### src/rtl/bram_stream_reader.sv
// bram_stream_reader
// Read-side controller for one port of the 256-bit local-memory BRAM.
// Turns a (base address, length) command into back-to-back single-cycle
// reads and hands the returned words out as a valid/ready stream with a
// last marker. The BRAM's one-cycle read latency is absorbed by a 2-entry
// output FIFO. Reads are only issued when a FIFO slot is guaranteed, so
// backpressure never drops or duplicates a word.

module bram_stream_reader #(
   parameter int DATA_WIDTH = 256,
   parameter int ADDR_WIDTH = 15,
   parameter int DEPTH      = 20480,
   parameter int LEN_WIDTH  = 16
) (
   input  logic                  clock,
   input  logic                  reset,
   input  logic                  cmd_valid,
   output logic                  cmd_ready,
   input  logic [ADDR_WIDTH-1:0] cmd_addr,
   input  logic [LEN_WIDTH-1:0]  cmd_len,
   output logic                  ram_en,
   output logic [ADDR_WIDTH-1:0] ram_addr,
   input  logic [DATA_WIDTH-1:0] ram_dout,
   output logic                  out_valid,
   input  logic                  out_ready,
   output logic [DATA_WIDTH-1:0] out_data,
   output logic                  out_last,
   output logic                  busy,
   output logic                  err
);

   typedef enum logic [1:0] {
      IDLE  = 2'd0,
      READ  = 2'd1,
      DRAIN = 2'd2
   } state_t;

   localparam logic [31:0]           DEPTH_W   = 32'(DEPTH);
   localparam logic [ADDR_WIDTH-1:0] LAST_ADDR = ADDR_WIDTH'(DEPTH - 1);
   localparam logic [ADDR_WIDTH-1:0] ADDR_ONE  = ADDR_WIDTH'(1);
   localparam logic [LEN_WIDTH-1:0]  LEN_ONE   = LEN_WIDTH'(1);

   state_t                  state_q, state_d;
   logic [ADDR_WIDTH-1:0]   addr_q, addr_d;
   logic [ADDR_WIDTH-1:0]   holdAddr_q, holdAddr_d;
   logic [LEN_WIDTH-1:0]    remain_q, remain_d;
   logic                    inflight_q, inflight_d;
   logic                    inflightLast_q, inflightLast_d;
   logic                    err_q, err_d;

   logic [DATA_WIDTH-1:0]   fifoData_q [2];
   logic [1:0]              fifoLast_q;
   logic                    wrPtr_q;
   logic                    rdPtr_q;
   logic [1:0]              count_q;

   logic                    pop;
   logic                    push;
   logic                    issue;
   logic                    addrInRange;
   logic [2:0]              occupancy;

   assign pop         = (count_q != 2'd0) && out_ready;
   assign push        = inflight_q;
   assign occupancy   = {1'b0, count_q} + {2'b00, inflight_q} - {2'b00, pop};
   assign issue       = (state_q == READ) && (occupancy < 3'd2);
   assign addrInRange = {{(32-ADDR_WIDTH){1'b0}}, cmd_addr} < DEPTH_W;

   assign cmd_ready = (state_q == IDLE);
   assign busy      = (state_q != IDLE);
   assign err       = err_q;
   assign out_valid = (count_q != 2'd0);
   assign out_data  = fifoData_q[rdPtr_q];
   assign out_last  = fifoLast_q[rdPtr_q];

   // Command acceptance, read issue with address wrap, and drain detection;
   // the BRAM port is driven directly so a read goes out the cycle it is allowed.
   always_comb begin
      state_d        = state_q;
      addr_d         = addr_q;
      holdAddr_d     = holdAddr_q;
      remain_d       = remain_q;
      inflight_d     = issue;
      inflightLast_d = issue && (remain_q == '0);
      err_d          = 1'b0;
      ram_en         = issue;
      ram_addr       = issue ? addr_q : holdAddr_q;

      case (state_q)
         IDLE: begin
            if (cmd_valid) begin
               if (addrInRange) begin
                  addr_d   = cmd_addr;
                  remain_d = cmd_len;
                  state_d  = READ;
               end else begin
                  err_d = 1'b1;
               end
            end
         end
         READ: begin
            if (issue) begin
               holdAddr_d = addr_q;
               addr_d     = (addr_q == LAST_ADDR) ? '0 : addr_q + ADDR_ONE;
               if (remain_q == '0) begin
                  state_d = DRAIN;
               end else begin
                  remain_d = remain_q - LEN_ONE;
               end
            end
         end
         DRAIN: begin
            if (!inflight_q && (occupancy == 3'd0)) begin
               state_d = IDLE;
            end
         end
         default: begin
            state_d = IDLE;
         end
      endcase
   end

   // Control state register; reset abandons any command in progress.
   always_ff @(posedge clock or posedge reset) begin
      if (reset) begin
         state_q        <= IDLE;
         addr_q         <= '0;
         holdAddr_q     <= '0;
         remain_q       <= '0;
         inflight_q     <= 1'b0;
         inflightLast_q <= 1'b0;
         err_q          <= 1'b0;
      end else begin
         state_q        <= state_d;
         addr_q         <= addr_d;
         holdAddr_q     <= holdAddr_d;
         remain_q       <= remain_d;
         inflight_q     <= inflight_d;
         inflightLast_q <= inflightLast_d;
         err_q          <= err_d;
      end
   end

   // Two-entry output FIFO: captures the BRAM word the cycle after its read
   // and pops on an output handshake; cleared so outputs read zero after reset.
   always_ff @(posedge clock or posedge reset) begin
      if (reset) begin
         fifoData_q[0] <= '0;
         fifoData_q[1] <= '0;
         fifoLast_q    <= 2'b00;
         wrPtr_q       <= 1'b0;
         rdPtr_q       <= 1'b0;
         count_q       <= 2'd0;
      end else begin
         if (push) begin
            fifoData_q[wrPtr_q] <= ram_dout;
            fifoLast_q[wrPtr_q] <= inflightLast_q;
            wrPtr_q             <= ~wrPtr_q;
         end
         if (pop) begin
            rdPtr_q <= ~rdPtr_q;
         end
         count_q <= count_q + {1'b0, push} - {1'b0, pop};
      end
   end

endmodule

### config.mk
export PLATFORM = ihp-sg13g2
export DESIGN_NAME = bram_stream_reader
export DESIGN_NICKNAME = d
export VERILOG_FILES = /design/src/rtl/bram_stream_reader.sv
export SDC_FILE = /design/constraint.sdc
export NUM_CORES = 1
export LEC_CHECK = 0
export ABC_AREA = 1
export BUFFER_PORTS_ARGS = -buffer_cell sg13g2_buf_4
export CORE_ASPECT_RATIO = 0.6
export CORE_MARGIN = 25
export CORE_UTILIZATION = 55
export DETAILED_ROUTE_END_ITERATION = 10
export PLACE_DENSITY = 0.86
export SLEW_MARGIN = 5
export SYNTH_ARGS = -nofsm -noshare
export SYNTH_HDL_FRONTEND = slang
export SYNTH_SLANG_ARGS = --single-unit
### constraint.sdc
create_clock -name clock -period 19.6 [get_ports clock]
set_clock_uncertainty 0.2 [all_clocks]
set_input_delay 1.96 -clock clock [delete_from_list [all_inputs] [get_ports clock]]
set_output_delay 1.96 -clock clock [all_outputs]
set_load 0.005 [all_outputs]
Yosys cells after proc, flatten, opt, wreduce, memory -nomap -nowiden
Cells that the tools add are included.
Widths: inputs -> output; s select.
{"block": "totals", "reg_bits": 569, "latch_bits": 0, "mem_bits_rw": 0, "mem_bits_ro": 0, "inputBits": 291, "output_inout_bits": 277, "word_cells": 87, "mem_count": 0}
{"block": "op_classes", "n_addsub": 6, "n_mul": 0, "div_mod_pow": 0, "n_lt_le_gt_ge": 8, "n_eq_ne": 9, "n_shift": 0, "n_mux": 31, "bitwise": 4, "reduce_logical": 16}
{"operator": "$mux 256", "count": 4}
{"operator": "$bwmux 512", "count": 1}
{"operator": "$demux 256 s1", "count": 1}
{"operator": "$mux 15", "count": 5}
{"operator": "$mux 16", "count": 4}
{"operator": "$pmux 16 s2", "count": 1}
{"operator": "$pmux 15 s2", "count": 1}
{"operator": "$logic_not 16->1", "count": 1}
{"operator": "$sub 16x1->16 const B", "count": 1}
{"operator": "$add 15x1->15 const B", "count": 1}
{"operator": "$eq 15x15->1 const B", "count": 1}
{"operator": "$lt 15x15->1 const B", "count": 1}
{"operator": "$mux 2", "count": 5}
{"operator": "$reduce_and 5->1", "count": 2}
{"operator": "$ne 2x2->1 const B", "count": 4}
{"operator": "$logic_and 1x1->1", "count": 6}
{"operator": "$mux 1", "count": 6}
{"operator": "$pmux 2 s3", "count": 1}
{"operator": "$reduce_bool 2->1", "count": 3}
{"operator": "$ge 2x2->1 const B", "count": 2}
{"operator": "$lt 1x2->1 const B", "count": 2}
{"operator": "$ne 2x1->1 const B", "count": 2}
{"operator": "$not 1->2", "count": 2}
{"operator": "$reduce_and 4->1", "count": 1}
{"operator": "other kinds (15)", "count": 16}

Depth between registers and ports, before layout
Gate-level depths: netlist of run 1.
{"block": "logic_depth", "ltp_word": 7, "ltp_mapped": 16, "mapped_depth_nobuf": 14}

Least setup slack after synthesis of run 1
Ideal clock, no wire load.
{"block": "synth_timing", "kind": "input port to output port", "start": "input out_ready", "end": "output ram_addr[2]", "arrival_ps": 2814, "required_time_ps": 17440, "path_slack_ps": 14626, "stages": 9, "path_buffers": 2, "cell_sequence": "and2_1 nand2_1 o21ai_1 nand2_1 nand2_1 nor2_1 buf_2 buf_1 mux2_1"}
{"block": "synth_via", "elab_chain_len": 5}
{"element": "start, declared", "line_no": "25", "rtl": "input logic out_ready,"}
{"element": "$logic_and 1x1->1", "line_no": "63", "rtl": "assign pop = (count_q != 2'd0) && out_ready;"}
{"element": "$sub 3x1->3", "line_no": "65", "rtl": "assign occupancy = {1'b0, count_q} + {2'b00, inflight_q} - {2'b00, pop};"}
{"element": "$lt 3x2->1", "line_no": "66", "rtl": "assign issue = (state_q == READ) && (occupancy < 3'd2);"}
{"element": "$logic_and 1x1->1", "line_no": "66"}
{"element": "$mux 15"}
{"element": "end, declared", "line_no": "22", "rtl": "output logic [ADDR_WIDTH-1:0] ram_addr,"}
Every way passes these cells.

Final worst setup path of run 1
{"block": "layout_timing", "start": "input out_ready", "end": "output ram_addr[10]"}
Same word-level chain as after synthesis.

==> results.py, run 1 <==
metrics = {
    "floorplan": {
        "start_util_pct": 55.6,
        "die_height_um": 275,
        "nWellTaps": 0,
        "coreArea_um2": 83500,
        "die_x_um": 425,
        "core.rowCount": 59,
        "dieArea_um2": 117000,
        "io_pins": 568,
    },
    "pwr": {
        "swShare_pct": 26.8,
        "internal_power_w": 0.00399,
        "p_per_area_nw_per_um2": 91.0,
        "pwr-share-comb_pct": 33.1,
        "finalPower_w": 0.00545,
        "ir_worst_vdd_v": 0.00308,
        "p_sw_w": 0.00146,
        "seqPwrFrac_pct": 47.1,
        "p_leak_nw": 2060,
        "clockPowerShare_pct": 19.8,
    },
    "clock_tree": {
        "cts_tree": "done",
        "cts.sinks": 569,
        "clk_latency_ps": 320,
        "cts.repair.resized": 0,
        "cts_inserted_buffers": 89,
        "clk_path_buf_depth": 3,
        "path_clk_slew_ps": 20,
        "hold_buffers": 0,
        "htree_levels": 4,
        "cts_root_buf": "buf_16",
        "post-cts-setup-buffers": 0,
    },
    "grt": {
        "antenna_found_initial": 0,
        "grt_max_degree": 17,
        "grt_overflow_total": 0,
        "grt_pass1_wl_mm": 169,
        "grt_pass1_vias": 22235,
        "grt_usage_pct": 12.1,
    },
    "sta": {
        "layout_min_cycle_time_ps": 5560,
        "fin_ws_ps": 14040,
        "drv_fanout": 1,
        "tightestPinTransition_ps": 341,
        "max_freq_mhz": 180,
        "fin_hold_ws_ps": 83.2,
        "setup_tns_ps": 0,
        "hold_viol_final": 0,
        "drv_slew": 0,
        "slew_headroom_pct": 86.4,
        "period_share_pct": 28.4,
        "rsz0062_at_grt": "false",
        "finalSetupViolations": 0,
    },
    "placed_design": {
        "port-buffer-count": 567,
        "place.gp.congestion": 0.562,
        "dp_worst_setup_slack_ps": 14070,
        "dp_hpwl_mm": 89.1,
    },
    "layout": {
        "layout_commonest_cell": "nand2_1",
        "area_growth_pct": 29.1,
        "final_cell_mix": "nand2_1, dfrbpq_1, buf_4, o21ai_1, buf_1",
        "layout.nets": 3683,
        "n_antenna_cell": 0,
        "fillers": 3320,
        "drive_gt1_share_pct": 20.2,
    },
    "hold_path": {
        "hold_path.class": "flip-flop to flip-flop",
        "whs_path_depth": 1,
    },
    "run": {
        "drv_cap": 0,
    },
    "detailed_routing": {
        "dr.pass1.iters": 5,
        "ant_nets": 0,
        "drtIter0Drc": 1489,
        "drc": 0,
        "via_per_inst": 6.35,
        "via_count": 21603,
        "wl_per_cell_um": 33.2,
        "drt-total-wl_mm": 113,
    },
    "run_status": {
        "status": "finished with violations",
        "violations": "fanout limit",
    },
    "critical_path": {
        "worstPathArrival_ps": 3400,
        "required_ps": 17440,
        "start_kind": "input pin",
        "crit_path_end_kind": "primary output",
        "ff2ff_path_depth": 11,
        "cp_max_fo": 8,
        "worstSetupPathType": "input pin to primary output",
    },
    "logic_synthesis": {
        "netlist_area_um2": 46400,
        "ys_ff_latch": 569,
        "ys_warn_count": 1,
        "ys_seq_area_share_pct": 60.1,
        "syn-mean-instance-area_um2": 17.9,
        "synth.net_count": 2879,
        "syn_inst": 2588,
        "yosysUniqueCellTypes": 29,
    },
}
## worst paths after layout
kind,endpoint,startpoint,slack [ps]
max,ram_addr[10],out_ready,14040
min,wrPtr_q,wrPtr_q,80
max reg2reg,remain_q[6],remain_q[0],16970
min reg2reg,wrPtr_q,wrPtr_q,80
max in group asynchronous,fifoData_q[41],reset,15350
min in group asynchronous,fifoData_q[367],reset,1800
## per-layer routing
| layer | GRT usage (%) | share of wire, % | wire [µm] |
|---|---|---|---|
| Metal4 | 0.509 | 4.5 | 5130 |
| Metal3 | 17.2 | 39 | 44500 |
| Metal2 | 32.4 | 56 | 63100 |
| Metal5 | 0 | 0 | 0 |
## synth_stat cells
cell type	instances	area share, %
a21oi_2	2	0.063
nand3b_1	1	0.027
nand2b_1	6	0.12
nand2_2	7	0.16
and2_1	1	0.020
nor3_2	4	0.14
xor2_1	5	0.16
nor2_2	7	0.16
dfrbpq_1	569	60
nor2b_1	2	0.039
xnor2_1	1	0.031
nand3_1	7	0.14
a21o_1	2	0.055
a21oi_1	54	1.1
inv_2	3	0.047
nand2_1	572	8.9
buf_4	6	0.19
and3_1	1	0.027
nor3_1	10	0.20
a22oi_1	10	0.23
buf_1	155	2.4
inv_1	301	3.5
nor2_1	44	0.69
mux2_1	261	10
buf_16	1	0.098
buf_8	9	0.46
o21ai_1	539	11
nand4_1	5	0.12
buf_2	3	0.059
## flip-flops by register name (all words and copies together) (netlist names)
signal and count:
rdPtr_q 1, holdAddr_q 15, count_q 2, remain_q 16, wrPtr_q 1, fifoLast_q 2
inflight_q 1, fifoData_q 512, state_q 2, addr_q 15, inflightLast_q 1, err 1
## power groups by stage
| stage | combinational, W | sequential (W) | clock (W) |
|---|---|---|---|
| global route | 0.00197 | 0.00260 | 0.00113 |
| global placement | 0.00171 | 0.00254 | 0 |
| finish | 0.00181 | 0.00257 | 0.00108 |
| detailed placement | 0.00178 | 0.00257 | 0 |
| CTS | 0.00181 | 0.00256 | 0.00108 |
| floorplan | 0.000948 | 0.00256 | 0 |
## cells by family after synthesis
group	synth area share, %
compound gates	11.9
xor+xnor	0.188
buf+inv	6.80
flops	60.1
mux	10.2
simple gates	10.8
## critical path, cell delays in order
cell and delay, ps:
buf_4 70, and2_1 90, nand2_1 50, o21ai_1 90, nand2_1 80, nand2_1 80
nor2_1 180, buf_1 190, buf_1 150, buf_1 180, nor2_1 80, a21oi_1 90
buf_4 110
## metrics by stage
stage / area (µm²) / instances / util [%]
after CTS: 59900 / 3400 / 71.7
after floorplan: 46400 / 2588 / -
after global placement: 55500 / 3301 / 66.4
final: 59900 / 3400 / 71.7
after global routing: 59900 / 3400 / 71.7
after detailed placement: 55500 / 3301 / 66.4
## layout make-up
cell class              instances  area, µm²  area share, %
clock buffers                  98       4450           7.42
clock inverters                 1       5.44        0.00909
inverters                     304       1660           2.77
multi-input cells            1541      15400           25.7
flip-flops and latches        569      27900           46.5
repair buffers                887      10600           17.6
Power figures use the tool's default switching activity.
==> inputs of run 2 (changes only) <==
--- a/config.mk
+++ b/config.mk
@@ -5,13 +5,13 @@
 export SDC_FILE = /design/constraint.sdc
 export NUM_CORES = 1
 export LEC_CHECK = 0
-export ABC_AREA = 1
+export ABC_AREA = 0
 export BUFFER_PORTS_ARGS = -buffer_cell sg13g2_buf_4
 export CORE_ASPECT_RATIO = 0.6
 export CORE_MARGIN = 25
-export CORE_UTILIZATION = 55
+export CORE_UTILIZATION = 50
 export DETAILED_ROUTE_END_ITERATION = 10
-export PLACE_DENSITY = 0.86
+export PLACE_DENSITY = 0.83
 export SLEW_MARGIN = 5
 export SYNTH_ARGS = -nofsm -noshare
 export SYNTH_HDL_FRONTEND = slang
==> constraint.sdc (replaced) <==
create_clock -name clock -period 4.9 [get_ports clock]
set_clock_uncertainty 0.2 [all_clocks]
set_input_delay 0.49 -clock clock [delete_from_list [all_inputs] [get_ports clock]]
set_output_delay 0.49 -clock clock [all_outputs]
set_load 0.005 [all_outputs]
==> run 2 against run 1 <==
Combinational power grew to 4.2 times the previous value; global-route usage shrank 1.4 points; cell area decreased by 1.7%; highest routed layer is now Metal5; synthesized cell count fell by 33%; critical path depth is 6 lower; non-clock buffer count decreased by 83; count of clock-buffer cells in the layout did not move; utilization down 6.3 points; total power grew to 4.1 times the previous value; register-to-register slack got worse by 15000 ps; worst hold slack lost 4.4 ps; first-iteration DRC count fell by 47%; the run still ends with fanout limit unresolved.
==> results.py, run 2 <==
metrics = {
    "logic_synthesis": {
        "netlist_top_cells_count": "mux2_1, dfrbpq_1, buf_1, o21ai_1, buf_2",
        "synth.largest_area_cell": "dfrbpq_1",
        "yosysUniqueCellTypes": 36,
        "ys_seq_area_share_pct": 60.8,
        "syn_inst": 1733,
        "netlist_area_um2": 45900,
        "synth_top_area_share_pct": 60.8,
        "post-synth-top-count-cell": "mux2_1",
        "synth_flop_cell": "dfrbpq_1",
        "netlist_top_cells_area": "dfrbpq_1, mux2_1, buf_1",
        "syn-mean-instance-area_um2": 26.5,
        "synth.net_count": 2024,
        "ys_warn_count": 1,
        "ys_ff_latch": 569,
    },
    "placed_design": {
        "place.gp.congestion": 0.586,
        "port-buffer-count": 567,
        "dp_hpwl_mm": 85.5,
        "placed_cell_area_um2": 54400,
    },
    "critical_path": {
        "ff2ff_path_depth": 7,
        "regToRegSetupSlack_ps": 2380,
        "cp-endpoint": "out_data[92]",
        "crit_path_end_kind": "primary output",
        "worstSetupPathType": "flip-flop to primary output",
        "cp_max_fo": 8,
        "cp-startpoint": "rdPtr_q",
        "start_kind": "flip-flop",
        "required_ps": 4210,
        "timing.rr.start": "inflight_q",
        "worstPathArrival_ps": 2230,
        "r2r_end": "fifoData_q[383]",
    },
    "clock_tree": {
        "clk_path_buf_depth": 3,
        "htree_levels": 4,
        "cts.sinks": 569,
        "cts_root_buf": "buf_16",
        "post-cts-setup-buffers": 0,
        "clk_latency_ps": 330,
        "hold_buffers": 0,
        "cts.repair.resized": 0,
        "cts_inserted_buffers": 89,
        "cts_tree": "done",
        "path_clk_slew_ps": 20,
    },
    "layout": {
        "final_cell_mix": "mux2_1, dfrbpq_1, buf_4, buf_1, buf_16",
        "reg.largest.list": "fifoData_q (512), remain_q (16)",
        "area_growth_pct": 28.4,
        "finalInstanceArea_um2": 58900,
        "fillers": 3762,
        "n_antenna_cell": 0,
        "layout_commonest_cell": "mux2_1",
        "drive_gt1_share_pct": 27.3,
        "layout.nets": 2777,
        "largest_reg_flops": 512,
        "final_core_utilization_pct": 65.4,
        "top_register": "fifoData_q",
    },
    "grt": {
        "antenna_found_initial": 0,
        "grt_overflow_total": 0,
        "grt_usage_pct": 10.7,
        "grt_pass1_vias": 18674,
        "grt_max_degree": 17,
        "grt_pass1_wl_mm": 156,
    },
    "sta": {
        "rsz0062_at_grt": "false",
        "tightestPinTransition_ps": 514,
        "drv_fanout": 1,
        "layout_min_cycle_time_ps": 2920,
        "hold_viol_final": 0,
        "drv_slew": 0,
        "period_share_pct": 59.6,
        "slew_headroom_pct": 79.5,
        "max_freq_mhz": 343,
        "finalSetupViolations": 0,
        "setup_tns_ps": 0,
    },
    "detailed_routing": {
        "drtIter0Drc": 796,
        "dr.pass1.iters": 5,
        "ant_nets": 0,
        "drc": 0,
        "via_per_inst": 6.69,
        "via_count": 16678,
        "drt-total-wl_mm": 107,
        "wl_per_cell_um": 42.9,
    },
    "run_status": {
        "violations": "fanout limit",
        "status": "finished with violations",
    },
    "pwr": {
        "p_leak_nw": 2540,
        "ir_worst_vdd_v": 0.00303,
        "p_per_area_nw_per_um2": 378,
    },
    "floorplan": {
        "die_x_um": 441,
        "coreArea_um2": 90000,
        "die_height_um": 285,
        "core.rowCount": 61,
        "dieArea_um2": 126000,
        "nWellTaps": 0,
        "start_util_pct": 51.0,
        "io_pins": 568,
    },
    "run": {
        "drv_cap": 0,
    },
    "hold_path": {
        "hold_path.class": "flip-flop to flip-flop",
    },
}
## run 2: cell count changes after synthesis, moves of 6 or more
cell,change
a21oi_1,-23
and2_1,+8
buf_1,-81
buf_2,+42
buf_4,+8
inv_1,-287
mux2_1,+540
nand2_1,-559
nand3_1,+6
nor2_1,-24
o21ai_1,-490
## run 2: worst min path at each step
stage          slack [ps]         endpoint     startpoint  cells past startpoint
6_report               80          wrPtr_q        wrPtr_q                      1
5_1_grt                70              err      cmd_valid                      3
4_1_cts                50  fifoData_q[434]  ram_dout[178]                      2
3_5_place_dp           70          wrPtr_q        wrPtr_q                      1
3_3_place_gp           70          wrPtr_q        wrPtr_q                      1
2_1_floorplan          60          wrPtr_q        wrPtr_q                      1
## run 2: layer usage
layer | global-route usage [%] | wire length, µm | part of all wire [%]
Metal4 | 0.224 | 1790 | 1.7
Metal5 | 0 | 41 | 0.038
Metal2 | 26.9 | 59000 | 55
Metal3 | 16.9 | 46200 | 43
## run 2: critical path: stages, from the launching register on
cell and delay, ps:
dfrbpq_1 320, buf_1 230, buf_1 260, buf_1 270
buf_1 290, buf_1 240, mux2_1 220, buf_4 90
## run 2: area by class of cell
type / count / area [µm²] / share of cell area, %
inverter: 14 / 81.6 / 0.139
clock inverter: 1 / 5.44 / 0.00925
sequential: 569 / 27900 / 47.3
timing repair buffer: 804 / 9960 / 16.9
clock buffer: 98 / 4450 / 7.55
multi-input combinational: 1008 / 16500 / 28.0
## run 2: cell families (layout without fill, tap and decap cells)
family | count (synthesis) | in the layout | share of synthesized area (%)
compound gates | 99 | 99 | 2.07
xor+xnor | 4 | 4 | 0.127
buf+inv | 156 | 917 | 3.23
flops | 569 | 569 | 60.8
mux | 801 | 801 | 31.7
simple gates | 104 | 104 | 2.11
## run 2: per-stage QoR
| step | power (W) | instances | hold WS [ps] | setup slack [ps] |
|---|---|---|---|---|
| after floorplan | 0.0145 | 1733 | 58.8 | 1570 |
| after CTS | 0.0223 | 2494 | 49.5 | 1880 |
| after detailed placement | 0.0179 | 2395 | 71.4 | 2200 |
| after global routing | 0.0231 | 2494 | 66.6 | 1770 |
| after global placement | 0.0177 | 2395 | 70.3 | 2230 |
| final | 0.0223 | 2494 | 78.8 | 1980 |
## run 2: power by group
part	internal [W]	switching [W]
Clock	0.00290	0.00144
Combinational	0.00478	0.00289
Sequential	0.00940	0.000847
==> inputs of run 3 (changes only) <==
==> constraint.sdc (replaced) <==
create_clock -name clock -period 2.6 [get_ports clock]
set_clock_uncertainty 0.2 [all_clocks]
set_input_delay 0.26 -clock clock [delete_from_list [all_inputs] [get_ports clock]]
set_output_delay 0.26 -clock clock [all_outputs]
set_load 0.005 [all_outputs]
==> run 3 against run 2 <==
The run still ends with fanout limit unresolved; largest power group unchanged; total power increased by 92%; global-route usage is 1.2 points higher; highest routed layer is now Metal4; utilization is 5.5 points higher.
==> results.py, run 3 (synthesized netlist as in run 2, its figures left out) <==
metrics = {
    "pwr": {
        "p_leak_nw": 2380,
        "seqPwrFrac_pct": 45.3,
        "p_per_area_nw_per_um2": 670,
        "ir_worst_vdd_v": 0.0313,
        "clockPowerShare_pct": 19.3,
        "pwr-share-comb_pct": 35.4,
        "swShare_pct": 24.0,
        "internal_power_w": 0.0325,
        "p_sw_w": 0.0102,
    },
    "grt": {
        "grt_pass1_vias": 20293,
        "antenna_found_initial": 0,
        "grt_max_degree": 17,
        "grt_pass1_wl_mm": 173,
        "grt_overflow_total": 0,
        "grt_usage_pct": 11.9,
    },
    "placed_design": {
        "dp_hpwl_mm": 86.1,
        "place.gp.congestion": 0.589,
        "port-buffer-count": 567,
    },
    "critical_path": {
        "start_kind": "flip-flop",
        "critPathSlowestCell": "nor2_1",
        "slowest_delay_ps": 420,
        "crit_chain": "inv_1 -> nand2_1 -> nor2_1 -> buf_1 -> buf_1 -> buf_4",
        "worstPathArrival_ps": 1950,
        "cp-startpoint": "state_q[1]",
        "regToRegSetupSlack_ps": 600,
        "cp-endpoint": "ram_en",
        "timing.rr.start": "state_q[1]",
        "r2r_end": "holdAddr_q[13]",
        "cpMostUsedCell": "buf_1",
        "cp_max_fo": 8,
        "ff2ff_path_depth": 6,
        "required_ps": 2140,
        "crit_path_end_kind": "primary output",
        "worstSetupPathType": "flip-flop to primary output",
    },
    "layout": {
        "n_antenna_cell": 0,
        "layout_commonest_cell": "mux2_1",
        "final_cell_mix": "mux2_1, dfrbpq_1, buf_4, dlygate4sd3_1, buf_1",
        "multi_input_comb_area_um2": 16500,
        "largest_reg_flops": 512,
        "area_growth_pct": 39.2,
        "fillers": 3241,
        "drive_gt1_share_pct": 25.2,
        "regArea_um2": 27900,
        "layout.nets": 3087,
        "reg.largest.list": "fifoData_q (512), remain_q (16)",
        "top_register": "fifoData_q",
    },
    "clock_tree": {
        "clk_path_buf_depth": 3,
        "cts.repair.resized": 0,
        "path_clk_slew_ps": 30,
        "clk_latency_ps": 320,
        "hold_buffers": 290,
        "cts_root_buf": "buf_16",
        "htree_levels": 4,
        "cts_tree": "done",
        "cts_inserted_buffers": 89,
        "post-cts-setup-buffers": 0,
        "cts.sinks": 569,
    },
    "sta": {
        "finalSetupViolations": 0,
        "hold_viol_final": 0,
        "period_share_pct": 92.6,
        "layout_min_cycle_time_ps": 2410,
        "max_freq_mhz": 415,
        "drv_fanout": 1,
        "rsz0062_at_grt": "false",
        "slew_headroom_pct": 82.3,
        "setup_tns_ps": 0,
        "tightestPinTransition_ps": 445,
        "fin_hold_ws_ps": 97.7,
        "drv_slew": 0,
    },
    "detailed_routing": {
        "wl_per_cell_um": 42.5,
        "drtIter0Drc": 1160,
        "drt-metal2-wl_mm": 67.1,
        "metal3_length_mm": 48.4,
        "drt-total-wl_mm": 119,
        "via_per_inst": 6.58,
        "ant_nets": 0,
        "via_count": 18455,
        "dr.pass1.iters": 5,
        "metal4_length_mm": 3.53,
        "drc": 0,
    },
    "floorplan": {
        "start_util_pct": 51.0,
        "core.rowCount": 61,
        "io_pins": 568,
        "nWellTaps": 0,
        "coreArea_um2": 90000,
        "dieArea_um2": 126000,
        "die_height_um": 285,
        "die_x_um": 441,
    },
    "run_status": {
        "status": "finished with violations",
        "violations": "fanout limit",
    },
    "hold_path": {
        "hold_path.class": "flip-flop to flip-flop",
    },
    "run": {
        "drv_cap": 0,
    },
}
run 3: worst min path at each step:
stage | start | endpoint | depth (start not counted)
floorplan | wrPtr_q | wrPtr_q | 1
global placement | wrPtr_q | wrPtr_q | 1
detailed placement | wrPtr_q | wrPtr_q | 1
CTS | reset | fifoData_q[226] | 3
global route | reset | fifoData_q[226] | 3
finish | wrPtr_q | wrPtr_q | 1
run 3: through the flow:
stage          std cells  total power [W]  utilization (%)  setup slack, ps  area, µm²
6_report            2804           0.0428             71.0              191      63800
5_1_grt             2804           0.0444             71.0             64.3      63800
4_1_cts             2804           0.0425             71.0              251      63800
3_5_place_dp        2415           0.0339             60.7              636      54700
3_3_place_gp        2415           0.0335             60.7              709      54700
2_1_floorplan       1733           0.0273                -              687      45900
run 3: power by group through the flow:
| stage | clock network, W | registers (W) | logic [W] |
|---|---|---|---|
| 3_5_place_dp | 0 | 0.0193 | 0.0146 |
| 4_1_cts | 0.00818 | 0.0193 | 0.0150 |
| 2_1_floorplan | 0 | 0.0187 | 0.00864 |
| 5_1_grt | 0.00858 | 0.0197 | 0.0161 |
| 3_3_place_gp | 0 | 0.0191 | 0.0144 |
| 6_report | 0.00824 | 0.0194 | 0.0152 |
run 3: layer usage:
metal   track usage (%)  share of wire [%]  vias to the layer above
Metal5                0                  0                        -
Metal4            0.434                3.0                        0
Metal3             17.5                 41                      447
Metal2             31.2                 56                     9195
Metal1                -                  -                     8813
run 3: area by class of cell:
class / count / area share (%)
clock buffer: 98 / 6.96
clock inverter: 1 / 0.00853
inverter: 14 / 0.139
multi-input combinational: 1008 / 25.9
sequential: 569 / 43.7
timing repair buffer: 1114 / 23.4
run 3: worst max-delay path: cells and delay by family, from the launching register on:
| family | cells | cell delay, ps |
|---|---|---|
| flops | 1 | 200 |
| buf+inv | 4 | 790 |
| simple gates | 2 | 640 |
